This run uses the IHP SG13G2 PDK with a modified .lib file. The gates' delay, capacitance and power values were changed, so the results differ from those of the original IHP SG13G2. The other PDK files (.lef, .gds, wire RC) are unchanged.

## config.mk

```make
export PLATFORM = ihp-sg13g2
export DESIGN_NAME = iter_counter
export DESIGN_NICKNAME = d
export VERILOG_FILES = /design/src/rtl/iter_counter.sv
export SDC_FILE = /design/constraint.sdc
export NUM_CORES = 1
export LEC_CHECK = 0
export BUFFER_PORTS_ARGS = -buffer_cell sg13g2_buf_1
export CORE_AREA = 22 22 85 88
export DETAILED_ROUTE_END_ITERATION = 8
export DIE_AREA = 0 0 107 110
export GPL_TIMING_DRIVEN = 0
export LIB_FILES = /design/modified/sg13g2_stdcell_typ_1p20V_25C.lib
export PLACE_DENSITY = 0.77
export SYNTH_ARGS = -nofsm -noshare
export SYNTH_HDL_FRONTEND = slang
export SYNTH_SLANG_ARGS = --single-unit
```

## constraint.sdc

```tcl
create_clock -name clk -period 1.4 [get_ports clk]
set_clock_uncertainty 0.2 [all_clocks]
set_input_delay 0 -clock clk [delete_from_list [all_inputs] [get_ports clk]]
set_output_delay 0 -clock clk [all_outputs]
set_load 0.01 [all_outputs]
```

## src/rtl/iter_counter.sv

```systemverilog
// -----------------------------------------------------------------------------
// iter_counter
//
// Loadable iteration counter for the multiply/divide sequencing path. The
// control FSM loads it when an operation starts and steps it once per
// iteration. It counts down toward zero or up toward a captured terminal
// value. It can reload itself on terminal (AUTO_RELOAD=1) or stop in DONE
// (AUTO_RELOAD=0).
//
// Parameters
//   WIDTH       counter width in bits; arithmetic is modulo 2^WIDTH
//   AUTO_RELOAD 1 = reload the captured start value on terminal and keep
//               running, 0 = stop in DONE on terminal
//
// Ports
//   clk       in   rising-edge clock
//   reset     in   synchronous, active-high reset
//   load      in   capture load_val/dir/term_val and start a run
//   load_val  in   start count
//   dir       in   0 = count down toward 0, 1 = count up toward term_val
//   term_val  in   terminal count for up mode
//   en        in   step enable, one step per cycle while running
//   ct        out  current count (registered)
//   busy      out  high while running (registered)
//   tc        out  one-cycle pulse on each terminal step (registered)
//   c_end     out  sticky done, set on first terminal step, cleared by load
// -----------------------------------------------------------------------------
module iter_counter #(
  parameter int unsigned WIDTH       = 5,
  parameter bit          AUTO_RELOAD = 1'b0
) (
  input  logic             clk,
  input  logic             reset,
  input  logic             load,
  input  logic [WIDTH-1:0] load_val,
  input  logic             dir,
  input  logic [WIDTH-1:0] term_val,
  input  logic             en,
  output logic [WIDTH-1:0] ct,
  output logic             busy,
  output logic             tc,
  output logic             c_end
);

  localparam logic [WIDTH-1:0] ONE = WIDTH'(1);

  typedef enum logic [1:0] {
    ST_IDLE = 2'd0,
    ST_RUN  = 2'd1,
    ST_DONE = 2'd2
  } state_t;

  state_t           state_reg, state_next;
  logic [WIDTH-1:0] ct_reg, ct_next;
  // Shadow copies of the load-time operands. Changes on dir or term_val
  // during a run have no effect until the next load.
  logic [WIDTH-1:0] start_reg, start_next;
  logic [WIDTH-1:0] term_reg, term_next;
  logic             dir_reg, dir_next;
  logic             tc_reg, tc_next;
  logic             c_end_reg, c_end_next;
  logic             busy_reg, busy_next;

  // Per-bit terminal comparison. Up mode matches the captured terminal.
  // Down mode matches all-zero.
  logic [WIDTH-1:0] up_match;
  logic [WIDTH-1:0] zero_match;
  logic             term_hit;

  genvar gi;
  generate
    for (gi = 0; gi < WIDTH; gi++) begin : g_cmp
      assign up_match[gi]   = ~(ct_reg[gi] ^ term_reg[gi]);
      assign zero_match[gi] = ~ct_reg[gi];
    end
  endgenerate

  assign term_hit = dir_reg ? (&up_match) : (&zero_match);

  // ---------------------------------------------------------------------------
  // Next-state / next-output logic
  // ---------------------------------------------------------------------------
  always_comb begin
    state_next = state_reg;
    ct_next    = ct_reg;
    start_next = start_reg;
    term_next  = term_reg;
    dir_next   = dir_reg;
    c_end_next = c_end_reg;
    tc_next    = 1'b0;    // tc is a pulse and drops unless a terminal step fires

    if (load) begin
      // Load overrides any step in the same cycle, including a terminal one.
      ct_next    = load_val;
      start_next = load_val;
      term_next  = term_val;
      dir_next   = dir;
      c_end_next = 1'b0;
      state_next = ST_RUN;
    end else begin
      case (state_reg)
        ST_RUN: begin
          if (en) begin
            if (term_hit) begin
              tc_next    = 1'b1;
              c_end_next = 1'b1;
              if (AUTO_RELOAD) begin
                // The reload itself is the terminal step, so the run
                // continues without a bubble.
                ct_next = start_reg;
              end else begin
                state_next = ST_DONE;    // ct holds at the terminal value
              end
            end else if (dir_reg) begin
              ct_next = ct_reg + ONE;    // wraps from all-ones to zero
            end else begin
              ct_next = ct_reg - ONE;
            end
          end
        end
        ST_IDLE, ST_DONE: begin
          // en is ignored outside RUN; everything holds.
        end
        default: begin
          state_next = ST_IDLE;
        end
      endcase
    end

    busy_next = (state_next == ST_RUN);
  end

  // ---------------------------------------------------------------------------
  // State and output registers
  // ---------------------------------------------------------------------------
  always_ff @(posedge clk) begin
    if (reset) begin
      state_reg <= ST_IDLE;
      ct_reg    <= '0;
      start_reg <= '0;
      term_reg  <= '0;
      dir_reg   <= 1'b0;
      tc_reg    <= 1'b0;
      c_end_reg <= 1'b0;
      busy_reg  <= 1'b0;
    end else begin
      state_reg <= state_next;
      ct_reg    <= ct_next;
      start_reg <= start_next;
      term_reg  <= term_next;
      dir_reg   <= dir_next;
      tc_reg    <= tc_next;
      c_end_reg <= c_end_next;
      busy_reg  <= busy_next;
    end
  end

  assign ct    = ct_reg;
  assign busy  = busy_reg;
  assign tc    = tc_reg;
  assign c_end = c_end_reg;

endmodule

```

## ihp-sg13g2_excerpts/config.mk

```make
# Excerpt of ihp-sg13g2/config.mk
# A value set with ?= is a default, which the design's own settings replace.
export DONT_USE_CELLS += \
sg13g2_lgcp_1 \
sg13g2_sighold \
sg13g2_slgcp_1 \
sg13g2_dfrbp_2
export CORE_MARGIN ?= 17.5
export PLACE_DENSITY ?= 0.65
export MIN_ROUTING_LAYER    ?= Metal2
export MAX_ROUTING_LAYER    ?= Metal5
```

## ihp-sg13g2_excerpts/tech.lef

```lef
# Excerpt of ihp-sg13g2/lef/sg13g2_tech.lef
LAYER Metal2
  TYPE ROUTING ;
  DIRECTION VERTICAL ;
  PITCH 0.48 ;
  WIDTH 0.20 ;
END Metal2
LAYER Metal3
  TYPE ROUTING ;
  DIRECTION HORIZONTAL ;
  PITCH 0.42 ;
  WIDTH 0.20 ;
END Metal3
LAYER Metal4
  TYPE ROUTING ;
  DIRECTION VERTICAL ;
  PITCH 0.48 ;
  WIDTH 0.20 ;
END Metal4
LAYER Metal5
  TYPE ROUTING ;
  DIRECTION HORIZONTAL ;
  PITCH 0.42 ;
  WIDTH 0.20 ;
END Metal5
# Excerpt of ihp-sg13g2/lef/sg13g2_stdcell.lef
SITE CoreSite
  CLASS CORE ;
  SIZE 0.48 BY 3.78 ;
END CoreSite
```

## ihp-sg13g2_excerpts/setRC.tcl

```tcl
# Excerpt of ihp-sg13g2/setRC.tcl
# Resistance in kohm and capacitance in pF, per um of wire. Final timing uses extracted values instead.
set_layer_rc -layer Metal2 -resistance 2.53519E-03 -capacitance 1.69121E-04
set_layer_rc -layer Metal3 -resistance 1.54329E-03 -capacitance 1.82832E-04
set_layer_rc -layer Metal4 -resistance 6.31424E-04 -capacitance 1.66454E-04
set_layer_rc -layer Metal5 -resistance 6.84051E-04 -capacitance 8.57431E-05
set_wire_rc -signal -resistance 2.07259E-03 -capacitance 1.73072E-04
set_wire_rc -clock -resistance 2.48603E-03 -capacitance 1.44812E-04
```

## ihp-sg13g2_excerpts/modified/cells.lib

```liberty
/* Modified .lib (not the original IHP SG13G2 values) */
/* Excerpt of the modified library that the flow read. It holds, for a selection of cell families,
   the type with the most total area after synthesis (run 1). Some cells of the worst setup path
   after synthesis (run 1) are included. Delay tables are given for some arcs of that path, cut to
   the rows and columns near its slews and loads. Of an arc's conditions, only those that set its
   delay on the path are kept. The other tables are samples, cut to their first index points. Other
   cells, attributes and tables are omitted. */
/* /design/modified/sg13g2_stdcell_typ_1p20V_25C.lib (modified) */
library (sg13g2_stdcell_typ_1p20V_25C) {
  delay_model : table_lookup;
  capacitive_load_unit (1,pf);
  leakage_power_unit : "1pW";
  time_unit : "1ns";
  voltage_unit : "1V";
  input_threshold_pct_fall : 50;
  input_threshold_pct_rise : 50;
  nom_voltage : 1.2;
  output_threshold_pct_fall : 50;
  output_threshold_pct_rise : 50;
  slew_lower_threshold_pct_fall : 20;
  slew_lower_threshold_pct_rise : 20;
  slew_upper_threshold_pct_fall : 80;
  slew_upper_threshold_pct_rise : 80;
  power_lut_template (POWER_7x7ds1) {
    variable_1 : input_transition_time;
    variable_2 : total_output_net_capacitance;
  }
  lu_table_template (TIMING_DELAY_7x7ds1) {
    variable_1 : input_net_transition;
    variable_2 : total_output_net_capacitance;
  }
  power_lut_template (passive_POWER_7x1ds1) {
    variable_1 : input_transition_time;
  }
  cell (sg13g2_a21oi_1) {
    area : 9.072;
    cell_leakage_power : 76.6996;
    pin (Y) {
      direction : "output";
      function : "!((A1*A2)+B1)";
      timing () {
        related_pin : "A2";
        timing_sense : negative_unate;
        timing_type : combinational;
        cell_fall (TIMING_DELAY_7x7ds1) {
          index_1 ("0.0186, 0.0966");
          index_2 ("0.001, 0.0234");
          values ( \
            "0.0432891, 0.136861", \
            "0.0717999, 0.173827" \
          );
        }
      }
      internal_power () {
        related_pin : "B1";
        rise_power (POWER_7x7ds1) {
          index_1 ("0.0186, 0.0966");
          index_2 ("0.001, 0.0234, 0.039");
          values ( \
            "0.00171973, 0.00206285, 0.0020312", \
            "0.00167415, 0.00187201, 0.00190884" \
          );
        }
      }
    }
    pin (A1) {
      direction : "input";
      capacitance : 0.00331531;
      rise_capacitance : 0.00328451;
      fall_capacitance : 0.00334611;
    }
    pin (A2) {
      direction : "input";
      capacitance : 0.00335444;
      rise_capacitance : 0.0034054;
      fall_capacitance : 0.00330348;
    }
    pin (B1) {
      direction : "input";
      capacitance : 0.00316612;
      rise_capacitance : 0.00324368;
      fall_capacitance : 0.00308857;
    }
  }
  cell (sg13g2_and2_1) {
    area : 9.072;
    cell_leakage_power : 60.5484;
    pin (X) {
      direction : "output";
      function : "(A*B)";
    }
    pin (A) {
      direction : "input";
      capacitance : 0.00305107;
      rise_capacitance : 0.00305324;
      fall_capacitance : 0.00304889;
    }
    pin (B) {
      direction : "input";
      capacitance : 0.00304334;
      rise_capacitance : 0.0031074;
      fall_capacitance : 0.00297929;
    }
  }
  cell (sg13g2_and3_1) {
    area : 12.7008;
    pin (X) {
      direction : "output";
      function : "(A*B*C)";
      timing () {
        related_pin : "B";
        timing_sense : positive_unate;
        timing_type : combinational;
        cell_fall (TIMING_DELAY_7x7ds1) {
          index_1 ("0.0186, 0.0966, 0.174");
          index_2 ("0.001, 0.0234");
          values ( \
            "0.0663143, 0.124533", \
            "0.103523, 0.1628", \
            "0.128031, 0.189031" \
          );
        }
      }
    }
    pin (A) {
      direction : "input";
      capacitance : 0.00304286;
      rise_capacitance : 0.00303432;
      fall_capacitance : 0.0030514;
    }
    pin (B) {
      direction : "input";
      capacitance : 0.00301729;
      rise_capacitance : 0.00306784;
      fall_capacitance : 0.00296675;
    }
    pin (C) {
      direction : "input";
      capacitance : 0.00302698;
      rise_capacitance : 0.00309193;
      fall_capacitance : 0.00296202;
    }
  }
  cell (sg13g2_buf_8) {
    area : 23.5872;
    cell_leakage_power : 263.222;
    pin (X) {
      direction : "output";
      function : "A";
      timing () {
        related_pin : "A";
        timing_sense : positive_unate;
        timing_type : combinational;
        cell_rise (TIMING_DELAY_7x7ds1) {
          index_1 ("0.0186, 0.0966");
          index_2 ("0.001, 0.1872");
          values ( \
            "0.045255, 0.104256", \
            "0.0758796, 0.135833" \
          );
        }
      }
    }
    pin (A) {
      direction : "input";
      capacitance : 0.00719526;
      rise_capacitance : 0.00731543;
      fall_capacitance : 0.00707508;
    }
  }
  cell (sg13g2_dfrbpq_1) {
    area : 48.9888;
    cell_leakage_power : 214.417;
    pin (Q) {
      direction : "output";
      function : "IQ";
      timing () {
        related_pin : "CLK";
        timing_sense : non_unate;
        timing_type : rising_edge;
        cell_rise (TIMING_DELAY_7x7ds1) {
          index_1 ("0.0186, 0.0966");
          index_2 ("0.001, 0.0234, 0.039");
          values ( \
            "0.117234, 0.166167, 0.198654", \
            "0.145412, 0.194776, 0.227351" \
          );
        }
      }
    }
    pin (CLK) {
      direction : "input";
      capacitance : 0.00232653;
      rise_capacitance : 0.00249425;
      fall_capacitance : 0.00213085;
      internal_power () {
        rise_power (passive_POWER_7x1ds1) {
          index_1 ("0.0186, 0.0966, 0.174");
          values ( \
            "0.0132562, 0.0127926, 0.0128243" \
          );
        }
      }
    }
    pin (D) {
      direction : "input";
      capacitance : 0.00119248;
      rise_capacitance : 0.00118401;
      fall_capacitance : 0.00120096;
    }
    pin (RESET_B) {
      direction : "input";
      capacitance : 0.00427279;
      rise_capacitance : 0.00428114;
      fall_capacitance : 0.00426584;
    }
    ff (IQ,IQN) {
      clear : "RESET_B'";
      clocked_on : "CLK";
      next_state : "D";
    }
  }
  cell (sg13g2_inv_1) {
    area : 5.4432;
    cell_leakage_power : 40.9521;
    pin (Y) {
      direction : "output";
      function : "!(A)";
      timing () {
        related_pin : "A";
        timing_sense : negative_unate;
        timing_type : combinational;
        cell_rise (TIMING_DELAY_7x7ds1) {
          index_1 ("0.0186, 0.0966, 0.174");
          index_2 ("0.001, 0.0234");
          values ( \
            "0.0119275, 0.0492402", \
            "0.0231034, 0.0738798", \
            "0.0286864, 0.0933974" \
          );
        }
      }
    }
    pin (A) {
      direction : "input";
      capacitance : 0.00278143;
      rise_capacitance : 0.00283162;
      fall_capacitance : 0.00273124;
    }
  }
  cell (sg13g2_mux2_1) {
    area : 18.144;
    cell_leakage_power : 123.169;
    pin (X) {
      direction : "output";
      function : "(!S*A0)+(S*A1)";
      timing () {
        related_pin : "A0";
        timing_sense : positive_unate;
        timing_type : combinational;
        cell_rise (TIMING_DELAY_7x7ds1) {
          index_1 ("0.0186, 0.0966, 0.174");
          index_2 ("0.001, 0.0234, 0.039");
          values ( \
            "0.0474351, 0.0898365, 0.116489", \
            "0.068758, 0.111359, 0.138069", \
            "0.083268, 0.126405, 0.153201" \
          );
        }
      }
    }
    pin (A0) {
      direction : "input";
      capacitance : 0.00294738;
      rise_capacitance : 0.00299239;
      fall_capacitance : 0.00290236;
    }
    pin (A1) {
      direction : "input";
      capacitance : 0.00305769;
      rise_capacitance : 0.00310251;
      fall_capacitance : 0.00301286;
    }
    pin (S) {
      direction : "input";
      capacitance : 0.00535333;
      rise_capacitance : 0.00540239;
      fall_capacitance : 0.00530427;
    }
  }
  cell (sg13g2_nand2_1) {
    area : 7.2576;
    cell_leakage_power : 55.247;
    pin (Y) {
      direction : "output";
      function : "!(A*B)";
      timing () {
        related_pin : "A";
        timing_sense : negative_unate;
        timing_type : combinational;
        cell_rise (TIMING_DELAY_7x7ds1) {
          index_1 ("0.0186, 0.0966");
          index_2 ("0.001, 0.0234");
          values ( \
            "0.0134036, 0.0512476", \
            "0.0257863, 0.0764127" \
          );
        }
      }
    }
    pin (A) {
      direction : "input";
      capacitance : 0.0031168;
      rise_capacitance : 0.00316185;
      fall_capacitance : 0.00307176;
    }
    pin (B) {
      direction : "input";
      capacitance : 0.00321637;
      rise_capacitance : 0.00334371;
      fall_capacitance : 0.00308902;
    }
  }
  cell (sg13g2_nor4_2) {
    area : 21.7728;
    cell_leakage_power : 117.726;
    pin (Y) {
      direction : "output";
      function : "!(A+B+C+D)";
      timing () {
        related_pin : "C";
        timing_sense : negative_unate;
        timing_type : combinational;
        cell_rise (TIMING_DELAY_7x7ds1) {
          index_1 ("0.0186, 0.0966");
          index_2 ("0.001, 0.0468");
          values ( \
            "0.0823406, 0.329855", \
            "0.103649, 0.353366" \
          );
        }
      }
    }
    pin (A) {
      direction : "input";
      capacitance : 0.006162;
      rise_capacitance : 0.00609081;
      fall_capacitance : 0.00623318;
    }
    pin (B) {
      direction : "input";
      capacitance : 0.00611736;
      rise_capacitance : 0.0060988;
      fall_capacitance : 0.00613592;
    }
    pin (C) {
      direction : "input";
      capacitance : 0.0060691;
      rise_capacitance : 0.00609916;
      fall_capacitance : 0.00603905;
    }
    pin (D) {
      direction : "input";
      capacitance : 0.00592135;
      rise_capacitance : 0.00611899;
      fall_capacitance : 0.00572371;
    }
  }
  cell (sg13g2_o21ai_1) {
    area : 9.072;
    cell_leakage_power : 102.578;
    pin (Y) {
      direction : "output";
      function : "!((A1+A2)*B1)";
      timing () {
        related_pin : "A1";
        timing_sense : negative_unate;
        timing_type : combinational;
        cell_rise (TIMING_DELAY_7x7ds1) {
          index_1 ("0.0186, 0.0966, 0.174");
          index_2 ("0.001, 0.0234, 0.039");
          values ( \
            "0.0668415, 0.223627, 0.330984", \
            "0.0953483, 0.256032, 0.363672", \
            "0.113884, 0.283765, 0.391799" \
          );
        }
      }
    }
    pin (A1) {
      direction : "input";
      capacitance : 0.00273096;
      rise_capacitance : 0.00280599;
      fall_capacitance : 0.00265593;
    }
    pin (A2) {
      direction : "input";
      capacitance : 0.00270589;
      rise_capacitance : 0.00285731;
      fall_capacitance : 0.00255446;
    }
    pin (B1) {
      direction : "input";
      capacitance : 0.0025998;
      rise_capacitance : 0.00267269;
      fall_capacitance : 0.00252691;
    }
  }
  cell (sg13g2_or4_1) {
    area : 14.5152;
    cell_leakage_power : 53.3669;
    pin (X) {
      direction : "output";
      function : "(A+B+C+D)";
      timing () {
        related_pin : "A";
        timing_sense : positive_unate;
        timing_type : combinational;
        cell_rise (TIMING_DELAY_7x7ds1) {
          index_1 ("0.0186, 0.0966, 0.174");
          index_2 ("0.001, 0.0234");
          values ( \
            "0.0520135, 0.105637", \
            "0.0851851, 0.138691", \
            "0.108107, 0.162564" \
          );
        }
      }
    }
    pin (A) {
      direction : "input";
      capacitance : 0.00251021;
      rise_capacitance : 0.00252299;
      fall_capacitance : 0.00249744;
    }
    pin (B) {
      direction : "input";
      capacitance : 0.00242224;
      rise_capacitance : 0.00245628;
      fall_capacitance : 0.0023882;
    }
    pin (C) {
      direction : "input";
      capacitance : 0.00239046;
      rise_capacitance : 0.00243991;
      fall_capacitance : 0.00234102;
    }
    pin (D) {
      direction : "input";
      capacitance : 0.00231082;
      rise_capacitance : 0.00241197;
      fall_capacitance : 0.00220967;
    }
  }
  cell (sg13g2_tiehi) {
    area : 7.2576;
    cell_leakage_power : 22.0651;
    pin (L_HI) {
      direction : "output";
      function : "1";
    }
  }
  cell (sg13g2_xnor2_1) {
    area : 14.5152;
    cell_leakage_power : 97.3835;
    pin (Y) {
      direction : "output";
      function : "!(A^B)";
      timing () {
        related_pin : "A";
        timing_sense : positive_unate;
        timing_type : combinational;
        when : "B";
        cell_rise (TIMING_DELAY_7x7ds1) {
          index_1 ("0.0186, 0.0966");
          index_2 ("0.001, 0.0234");
          values ( \
            "0.0481304, 0.092996", \
            "0.0685806, 0.114096" \
          );
        }
      }
      internal_power () {
        related_pin : "B";
        rise_power (POWER_7x7ds1) {
          index_1 ("0.0186, 0.0966, 0.174");
          index_2 ("0.001, 0.0234");
          values ( \
            "0.0093865, 0.00934749", \
            "0.00898861, 0.00917464", \
            "0.0089952, 0.00919109" \
          );
        }
      }
    }
    pin (A) {
      direction : "input";
      capacitance : 0.00460987;
      rise_capacitance : 0.00463708;
      fall_capacitance : 0.00458265;
    }
    pin (B) {
      direction : "input";
      capacitance : 0.00417241;
      rise_capacitance : 0.00418988;
      fall_capacitance : 0.00415495;
    }
  }
}
```

# results with the modified .lib
Cells and area after synthesis (run 1), for the excerpt's cell types.
Instances and area: dfrbpq_1 (number 15, total area 734.8 um^2); a21oi_1 (number 14, total area 127.0 um^2); xnor2_1 (number 8, total area 116.1 um^2); nand2_1 (number 15, total area 108.9 um^2); o21ai_1 (number 7, total area 63.5 um^2); buf_8 (number 2, total area 47.2 um^2); nor4_2 (number 2, total area 43.5 um^2); inv_1 (number 5, total area 27.2 um^2); and2_1 (number 2, total area 18.1 um^2); mux2_1 (number 1, total area 18.1 um^2); or4_1 (number 1, total area 14.5 um^2); and3_1 (number 1, total area 12.7 um^2); tiehi (number 1, total area 7.3 um^2); other types (15) (number 28, total area 295.7 um^2); all cells (number 102, total area 1634.8 um^2).

Slew, load and delay along the worst setup path after synthesis (run 1). No wires, ideal clock.

Path type: reg-to-reg. Clock arrival at the launching flip-flop: 0.0000 ns.

Arc by arc: dfrbpq_1 (timing arc CLK to Q, edges rise to rise, slew at the input 0.0000 ns, load capacitance 0.0173 pF, arc delay 0.1461 ns, arrival at the output 0.1461 ns); buf_8 (timing arc A to X, edges rise to rise, slew at the input 0.0598 ns, load capacitance 0.0380 pF, arc delay 0.0733 ns, arrival at the output 0.2193 ns); xnor2_1 (timing arc A to Y, edges rise to rise, slew at the input 0.0275 ns, load capacitance 0.0031 pF, arc delay 0.0546 ns, arrival at the output 0.2740 ns); and4_2 (timing arc D to X, edges rise to rise, slew at the input 0.0381 ns, load capacitance 0.0200 pF, arc delay 0.2184 ns, arrival at the output 0.4923 ns); a21oi_1 (timing arc A2 to Y, edges rise to fall, slew at the input 0.0760 ns, load capacitance 0.0060 pF, arc delay 0.0865 ns, arrival at the output 0.5788 ns); and3_1 (timing arc B to X, edges fall to fall, slew at the input 0.0770 ns, load capacitance 0.0060 pF, arc delay 0.1074 ns, arrival at the output 0.6862 ns); nor4_2 (timing arc C to Y, edges fall to rise, slew at the input 0.0322 ns, load capacitance 0.0012 pF, arc delay 0.0870 ns, arrival at the output 0.7733 ns).

Data arrival time: 0.7733 ns. Required time: 1.1016 ns. Slack: 0.3284 ns.

# results with the modified .lib
==> results of run 1 <==
==> cell usage after synthesis <==
| cell type | instances |
|---|---|
| nor2b_1 | 1 |
| and2_1 | 2 |
| buf_2 | 1 |
| xnor2_1 | 8 |
| nand2b_1 | 2 |
| buf_8 | 2 |
| nor4_1 | 1 |
| nor2_1 | 5 |
| inv_1 | 5 |
| or4_1 | 1 |
| o21ai_1 | 7 |
| mux2_1 | 1 |
| nand3b_1 | 1 |
| and4_2 | 1 |
| nand2_1 | 15 |
| nand3_1 | 1 |
| nor4_2 | 2 |
| xor2_1 | 2 |
| nor3_1 | 2 |
| tiehi | 1 |
| dfrbpq_1 | 15 |
| buf_1 | 3 |
| a221oi_1 | 3 |
| nand4_1 | 2 |
| buf_4 | 1 |
| a21o_1 | 2 |
| and3_1 | 1 |
| a21oi_1 | 14 |
==> logic make-up after synthesis <==
logic type / count (synthesis) / synth area share, %
and+or+nand+nor: 37 / 21.4
AOI/OAI and AO/OA: 26 / 15.9
DFF: 15 / 45.0
buffers and inverters: 12 / 7.33
xor gates and xnor gates: 10 / 8.88
muxes: 1 / 1.11
other: 1 / 0.444
==> per-stage QoR <==
step / power (mW) / hold slack (ns) / setup slack [ns] / cells
after detailed placement: 0.897 / -0.0636 / 0.0863 / 141
after global placement: 0.884 / -0.0701 / 0.303 / 136
after floorplan: 0.851 / -0.118 / 0.328 / 116
final: 1.14 / 0.0186 / 0.132 / 174
after global routing: 1.17 / 0.0434 / 0.0669 / 174
after CTS: 1.14 / 0.0191 / 0.0780 / 174
==> power breakdown <==
part / switching (mW) / internal [mW]
Clock: 0.0842 / 0.103
Sequential: 0.0132 / 0.730
Combinational: 0.0855 / 0.120
Total: 0.183 / 0.953
==> worst min-delay path by stage <==
stage / end / cells after the start
after global placement: term_reg[0]$_SDFFE_PP0P_ / 3
final: c_end$_SDFFE_PP0P_ / 2
after global routing: c_end$_SDFFE_PP0P_ / 2
after detailed placement: term_reg[0]$_SDFFE_PP0P_ / 3
after CTS: c_end$_SDFFE_PP0P_ / 2
after floorplan: term_reg[0]$_SDFFE_PP0P_ / 2
==> cells in the final DEF, fill, tap and decap left out <==
cell	n
nand3b_1	1
and2_1	2
inv_1	5
nor4_1	1
buf_4	1
nor4_2	2
o21ai_1	7
tiehi	15
buf_2	8
buf_1	27
nor2b_1	1
nand2_1	15
or4_1	1
nor2_1	5
and3_1	1
dfrbpq_1	15
xnor2_1	8
a21oi_1	14
mux2_1	1
and4_2	1
nand3_1	1
a221oi_1	3
nor3_1	2
buf_8	2
nand2b_1	2
xor2_1	2
nand4_1	2
dlygate4sd3_1	27
a21o_1	2
==> timing repair <==
action | 4_1_cts | 5_1_grt
resized for setup | 0 | 1
endpoints found under the setup margin | 0 | 1
hold buffers | 27 | 0
endpoints found under the hold margin | 15 | 0
==> cell type report <==
| class | instances | area [um^2] | share of cell area [%] |
|---|---|---|---|
| Multi-Input combinational cell | 74 | 773 | 32.0 |
| Sequential cell | 15 | 735 | 30.4 |
| Inverter | 5 | 27.2 | 1.13 |
| Clock buffer | 6 | 54.4 | 2.25 |
| Tie cell | 15 | 109 | 4.51 |
| Buffer | 7 | 92.5 | 3.83 |
| Timing Repair Buffer | 52 | 624 | 25.8 |
==> per-layer routing <==
| layer | vias to the layer above | wire [um] | track usage (%) |
|---|---|---|---|
| Metal3 | 30 | 1480 | 6.59 |
| Metal5 | - | 0 | 0 |
| Metal4 | 0 | 204 | 0.204 |
| Metal1 | 492 | - | - |
| Metal2 | 395 | 1980 | 13.0 |
==> worst max-delay path, stage by stage (launching register included) <==
cell and delay, ns:
dfrbpq_1 0.14, buf_8 0.06, buf_2 0.10, xnor2_1 0.08, and4_2 0.26, and2_1 0.12, o21ai_1 0.11, a21oi_1 0.10
==> reports/qor.yml, run 1 <==
synthCells: 102
design_area_mm2: 0.00241
dr.pass1.iters: 4
post-route-drc-count: 0
crit_type: "flip-flop to flip-flop"
clock.fmax_ghz: 0.788
rsz0062_at_grt: "no"
synth_cell_types: 28
h-tree-depth: 2
reg2reg_to: "state_reg[1]$_SDFF_PP0_"
hold_viol: 0
hold_start: "c_end$_SDFFE_PP0P_"
synth.yosys.seq_area_share_pct: 45.0
setup_viol: 0
grt_first_pass_wirelength_mm: 5.87
period_minus_slack_ns: 1.27
outcome: "complete, no violations"
cts_buffer_depth: 2
startpoint: "ct[0]$_SDFFE_PP0P_"
tightest_slew_ns: 0.209
antenna_found_initial: 0
drv_fanout: 0
n_tap_cell: 0
drtIter0Drc: 30
detail-route-antenna-nets: 0
ir_drop_mv: 2.93
cts-root-buf: "buf_2"
max_slew_margin_pct: 91.7
critPathCaptureType: "flip-flop"
crit_required_ns: 1.24
via_per_inst: 5.27
row_count: 17
r2r.worst_path.cells: 7
track_usage_pct: 4.77
die-area_mm2: 0.0118
grt_pass1_vias: 978
wl_per_cell_um: 21.1
dieHeight_um: 110
yosys-top-cells-area: "dfrbpq_1 (45%), a21oi_1 (7.8%), xnor2_1 (7.1%)"
portBuffers: 20
cts_tree: "built"
grt_max_degree: 9
io_pins: 23
grt-ovfl-total: 0
layout-drive-gt1-share_pct: 8.05
r2r-start: "ct[0]$_SDFFE_PP0P_"
core_mm2: 0.00404
fillers: 215
setup-tns-final_ns: 0
avgSynthCellArea_um2: 16.0
reg2reg_slack_ns: 0.13
clk_pin_slew_ns: 0.04
die_w_um: 107
p_leak_nw: 47.5
dpl.hpwl_mm: 2.70
yosys_warnings: 1
clkLatencyLatePin_ns: 0.14
maxCapViolCount: 0
min_path_type: "flip-flop to flip-flop"
cts_setup_buffers: 0
yosysTopAreaCell: "dfrbpq_1"
p_per_area_mw_per_mm2: 470
drt-total-wl_mm: 3.67
clock_sinks: 15
cts_buffers: 5
yosys_register_bits: 15
timing.final.crit_share_pct: 90.6
crit_end: "state_reg[1]$_SDFF_PP0_"
critPathLaunchType: "flip-flop"
initial_core_util_pct: 40.5
synth_area_mm2: 0.00163
drv_slew: 0
area_delta_synth_final_pct: 47.7
routed-via-count: 917
place_area_mm2: 0.00192
antennaDiodeCount: 0
path_max_fanout: 8
synth_top_area_share_pct: 45.0
fin_util_pct: 59.8
crit_arrival_ns: 1.11
place.gp.congestion: 0.481
finalNetCount: 190
(Power assumes the default switching activity.)
==> run 2: changes to the inputs <==
Settings changed: ABC_AREA from default to 1, CAP_MARGIN from default to 20, GPL_TIMING_DRIVEN 0 to default, PLACE_DENSITY 0.77 to 0.84.
# results with the modified .lib
==> reports/qor.yml, run 2 <==
outcome: "complete, no violations"
final_common_cell: "nand2_1"
crit_arrival_ns: 1.13  # +0.02 ns
synthCells: 153  # +50%
ctsHoldBuffers: 21  # -22%
die_w_um: 107  # unchanged
path_max_fanout: 6  # -2
antenna_found_initial: 0  # unchanged
crit_type: "input port to flip-flop"
detail-route-antenna-nets: 0  # unchanged
drv_fanout: 0  # unchanged
place.gp.congestion: 0.488  # +1.6%
synth_comb_area_leader: "simple AND/OR/NAND/NOR gates"
ir_drop_mv: 3.89  # +33%
yosys_register_bits: 15  # unchanged
io_pins: 23  # unchanged
avgSynthCellArea_um2: 12.5  # -22%
grt_pass1_vias: 1051  # +7.5%
track_usage_pct: 4.91  # +0.13 points
rsz0062_at_grt: "no"
path_buf_inv: 8  # +6
setup-tns-final_ns: 0  # unchanged
yosys_warnings: 1  # unchanged
grt-ovfl-total: 0  # unchanged
n_tap_cell: 0  # unchanged
worstPathCellList: "dlygate4sd3_1, buf_1, inv_2, buf_1, buf_1, nand3_1, nand2_1, dlygate4sd3_1, inv_1, nand2_1, nand2_1, inv_1"
grt_max_degree: 9  # unchanged
wl_per_cell_um: 16.9  # -20%
grt_first_pass_wirelength_mm: 6.27  # +6.9%
critPathLaunchType: "input port"
p_per_area_mw_per_mm2: 469  # -0.36%
clock_sinks: 15  # unchanged
synth-compound-area-share_pct: 6.27  # -9.6 points
core_mm2: 0.00404  # unchanged
dpl.hpwl_mm: 2.60  # -3.8%
hold_viol: 0  # unchanged
routed-via-count: 1051  # +15%
drv_slew: 0  # unchanged
post-route-drc-count: 0  # unchanged
dr.pass1.iters: 4  # unchanged
cp_slowest_cell: "dlygate4sd3_1"
maxCapViolCount: 0  # unchanged
clkLatencyLatePin_ns: 0.14  # about the same
dieHeight_um: 110  # unchanged
h-tree-depth: 2  # unchanged
crit_required_ns: 1.25  # about the same
synthSimpleGateAreaFrac_pct: 35.3  # +14 points
p_leak_nw: 46.8  # -1.6%
initial_core_util_pct: 47.2  # +6.8 points
synth_cell_types: 19  # -32%
synth_area_mm2: 0.00191  # +17%
tightest_slew_ns: 0.140  # -0.0685 ns
drt-total-wl_mm: 3.64  # -0.76%
layout-drive-gt1-share_pct: 7.44  # -0.60 points
layout_common_cells: "nand2_1 (46), inv_1 (29), buf_1 (26), dlygate4sd3_1 (21), nand3_1 (17)"
max_slew_margin_pct: 94.4  # +2.7 points
critPathCaptureType: "flip-flop"
synth-xor-area-share_pct: 3.80  # -5.1 points
cts_tree: "built"
cts_buffers: 5  # unchanged
drtIter0Drc: 91  # +200%
clk_pin_slew_ns: 0.03  # about the same
synth.yosys.seq_area_share_pct: 38.5  # -6.5 points
cts-root-buf: "buf_2"
timing.final.crit_share_pct: 91.4  # +0.82 points
yosysTopAreaCell: "dfrbpq_1"
cts-resized-gates: 0  # unchanged
cts_buffer_depth: 2  # unchanged
antennaDiodeCount: 0  # unchanged
synth_common_cells: "nand2_1 (46), inv_1 (29), nand3_1 (17)"
die-area_mm2: 0.0118  # unchanged
min_path_type: "flip-flop to flip-flop"
area_delta_synth_final_pct: 30.4
fin_util_pct: 61.6  # +1.8 points
row_count: 17  # unchanged
cts_setup_buffers: 0  # unchanged
synth_top_area_share_pct: 38.5  # -6.5 points
yosys-top-cells-area: "dfrbpq_1 (38%), nand2_1 (17%), inv_1 (8.3%)"
portBuffers: 22  # +10%
finalNetCount: 231  # +22%
yosysMostFrequentCell: "nand2_1"
clock.fmax_ghz: 0.781  # -0.90%
synth_mux_area_share_pct: 0  # -1.1 points
crit_family: "buffers and inverters"
cp_slowest_stage_delay_ns: 0.29  # +0.03 ns
period_minus_slack_ns: 1.28  # +0.0115 ns
synthFlopType: "dfrbpq_1"
via_per_inst: 4.89  # -7.2%
setup_viol: 0  # unchanged
## run 2: cell count changes in the layout (fill, tap and decap cells not counted), sizes merged, moves of 5 or more
cell,previous run,this run
nand2,15,52
inv,5,33
nand3,1,17
a21oi,14,0
buf,38,32
dlygate4sd3,27,21
xnor2,8,2
nand2b,2,7
## run 2: layer usage
metal   part of all wire [%]  wire length [um]  track usage, %
Metal2                    59              2130            13.5
Metal3                    37              1350            6.69
Metal4                   4.3               156           0.245
Metal5                     0                 0               0
## run 2: where the power goes
part	total, mW	switching, mW	internal, mW
logic	0.227	0.106	0.121
registers	0.755	0.0204	0.734
clock network	0.186	0.0822	0.103
## run 2: final cells by class
class                   instances  area (um^2)
fillers                       216         1550
flip-flops and latches         15          735
tie cells                      15          109
multi-input cells              99          865
clock buffers                   6         54.4
inverters                      33          194
repair buffers                 47          532
## run 2: final timing paths
check	start	endpoint	slack [ns]	cells after the start
worst max-delay path	load	ct[4]$_SDFFE_PP0P_	0.12	12
worst max register to register	dir_reg$_SDFFE_PP0P_	ct[4]$_SDFFE_PP0P_	0.22	13
worst min-delay path	c_end$_SDFFE_PP0P_	c_end$_SDFFE_PP0P_	0.005	2
worst min register to register	c_end$_SDFFE_PP0P_	c_end$_SDFFE_PP0P_	0.005	2
## run 2: cell families (layout without fill, tap and decap cells)
logic type / Yosys count / in the layout
flops: 15 / 15
simple gates: 82 / 82
other cells: 1 / 15
xor+xnor: 5 / 5
compound gates: 12 / 12
buf+inv: 38 / 86
## run 2: metrics by stage
step	power (mW)	area [um^2]	hold slack (ns)	cells	setup WS, ns
global route	1.22	2490	0.0164	215	0.0611
detailed placement	0.939	2090	-0.0482	188	0.512
floorplan	0.911	2010	-0.105	167	0.573
finish	1.17	2490	0.00461	215	0.120
global placement	0.937	2090	-0.0568	188	0.528
CTS	1.17	2490	0.0000469	215	0.147
## run 2: worst register-to-register path, stage delays in order (launching register included)
cell	delay (ns)
dfrbpq_1	0.21
nand2_2	0.06
nand2_2	0.02
nand2_2	0.03
inv_2	0.01
nand3_1	0.07
nand3_1	0.05
nand3_1	0.04
nand2_1	0.02
dlygate4sd3_1	0.29
inv_1	0.02
nand2_1	0.02
nand2_1	0.03
inv_1	0.01
==> run 3: changes to the inputs <==
Settings changed: RECOVER_POWER from default to 100.
# results with the modified .lib
==> reports/qor.yml, run 3 (synthesis gave the netlist of run 2 again) <==
die_w_um: 107  # unchanged
clk_pin_slew_ns: 0.03  # about the same
hold_viol: 0  # unchanged
power.share.clock_pct: 16.0  # about the same
wl_metal4_um: 161  # +3.2%
area_delta_synth_final_pct: 29.3
metal3RoutedLength_mm: 1.36  # +0.67%
critPathLaunchType: "input port"
crit_arrival_ns: 1.13  # about the same
finalNetCount: 231  # unchanged
maxCapViolCount: 0  # unchanged
dr.pass1.iters: 4  # unchanged
outcome: "complete, no violations"
p_leak_nw: 46.3  # -0.90%
dp_cells: 188  # unchanged
hold_start: "c_end$_SDFFE_PP0P_"
drv_fanout: 0  # unchanged
startpoint: "load"
antenna_found_initial: 0  # unchanged
crit_type: "input port to flip-flop"
fillers: 223  # +3.2%
clkLatencyLatePin_ns: 0.14  # about the same
seq_area_um2: 735  # unchanged
cp_slowest_cell: "dlygate4sd3_1"
internal_power_mw: 0.957  # -0.19%
dpl.hpwl_mm: 2.60  # unchanged
layout_common_cells: "nand2_1 (50), inv_1 (31), buf_1 (26), dlygate4sd3_1 (21), nand3_1 (17)"
n_tap_cell: 0  # unchanged
pwr-share-comb_pct: 19.2  # -0.2 points
critPathCaptureType: "flip-flop"
final_common_cell: "nand2_1"
via_per_inst: 4.93  # +0.76%
antennaDiodeCount: 0  # unchanged
rsz0062_at_grt: "no"
drtIter0Drc: 59  # -35%
track_usage_pct: 4.91  # unchanged
ir_drop_mv: 3.75  # -3.4%
tightest_slew_ns: 0.138  # -0.00234 ns
finalNonFillerCells: 215  # unchanged
power_switching_mw: 0.206  # -0.94%
grt_pass1_vias: 1051  # unchanged
cp_slowest_stage_delay_ns: 0.29  # about the same
wl_metal2_mm: 2.12  # -0.80%
clock_sinks: 15  # unchanged
r2r-start: "dir_reg$_SDFFE_PP0P_"
cts_buffer_depth: 2  # unchanged
sw_frac_of_total_pct: 17.7  # -0.11 points
routed-via-count: 1059  # +0.76%
cts_tree: "built"
place.gp.congestion: 0.488  # unchanged
die-area_mm2: 0.0118  # unchanged
min_path_type: "flip-flop to flip-flop"
post-route-drc-count: 0  # unchanged
seq_power_share_pct: 64.8  # about the same
core_mm2: 0.00404  # unchanged
p_per_area_mw_per_mm2: 471  # +0.56%
drv_slew: 0  # unchanged
worstPathCellList: "dlygate4sd3_1, buf_1, inv_2, buf_1, buf_1, nand3_1, nand2_1, dlygate4sd3_1, inv_1, nand2_1, nand2_1, inv_1"
cts-root-buf: "buf_2"
setup-tns-final_ns: 0  # unchanged
detail-route-antenna-nets: 0  # unchanged
path_max_fanout: 6  # unchanged
timing.final.crit_share_pct: 91.0  # -0.39 points
layout-drive-gt1-share_pct: 4.65  # -2.8 points
multiInputGateArea_um2: 851  # -1.7%
grt_max_degree: 9  # unchanged
grt-ovfl-total: 0  # unchanged
path_buf_inv: 8  # unchanged
crit_family: "buffers and inverters"
max_slew_margin_pct: 94.5  # about the same
period_minus_slack_ns: 1.27  # -0.00545 ns
setup_viol: 0  # unchanged
grt_first_pass_wirelength_mm: 6.27  # unchanged
cts_buffers: 5  # unchanged
row_count: 17  # unchanged
drt-total-wl_mm: 3.64  # about the same
clock.fmax_ghz: 0.785  # +0.43%
initial_core_util_pct: 47.2  # unchanged
wl_per_cell_um: 16.9  # about the same
pre_cts_ws_ns: 0.512  # unchanged
crit_required_ns: 1.25  # about the same
h-tree-depth: 2  # unchanged
dieHeight_um: 110  # unchanged
cts-resized-gates: 0  # unchanged
holdWs_ns: 0.00461  # +0.0000000800 ns
portBuffers: 22  # unchanged
io_pins: 23  # unchanged
top_layer: "Metal4"
timing.final.ws_setup_ns: 0.125  # +0.00544 ns
-- run 3: worst reg2reg max path: stages, from the launching register on --
cell	delay, ns
dfrbpq_1	0.21
nand2_1	0.07
nand2_1	0.03
nand2_2	0.03
inv_1	0.02
nand3_1	0.07
nand3_1	0.04
nand3_1	0.04
nand2_1	0.02
dlygate4sd3_1	0.29
inv_1	0.02
nand2_1	0.02
nand2_1	0.03
inv_1	0.01
-- run 3: power by group through the flow --
stage,Sequential (mW),Clock (mW),Combinational (mW)
detailed placement,0.761,0,0.178
finish,0.754,0.186,0.223
global placement,0.760,0,0.176
floorplan,0.756,0,0.154
global route,0.757,0.207,0.249
CTS,0.754,0.191,0.223
-- run 3: area by class of cell --
class / instances / area share [%]
clock buffer: 6 / 2.21
inverter: 33 / 7.57
multi-input combinational: 99 / 34.5
sequential: 15 / 29.8
tie: 15 / 4.41
timing repair buffer: 47 / 21.5
-- run 3: per-stage QoR --
stage / power, mW / util [%] / cell area (um^2)
2_1_floorplan: 0.911 / - / 2010
5_1_grt: 1.21 / 61.1 / 2470
3_5_place_dp: 0.939 / 51.8 / 2090
3_3_place_gp: 0.937 / 51.8 / 2090
4_1_cts: 1.17 / 61.6 / 2490
6_report: 1.16 / 61.1 / 2470
-- run 3: final timing paths --
check                       endpoint  slack, ns  cells after the start
setup / recovery  ct[4]$_SDFFE_PP0P_       0.13                     12
hold / removal    c_end$_SDFFE_PP0P_      0.005                      2
setup reg to reg  ct[4]$_SDFFE_PP0P_       0.21                     13
hold reg to reg   c_end$_SDFFE_PP0P_      0.005                      2
-- run 3: per-layer routing --
layer	vias to the layer above	track usage (%)
Metal5	-	0
Metal4	0	0.245
Metal3	28	6.69
Metal2	450	13.5
Metal1	581	-
-- run 3: timing repair --
item,CTS,global route
hold endpoints to repair,15,0
hold buffers,21,0
endpoints found under the setup margin,0,0
setup buffers,0,0
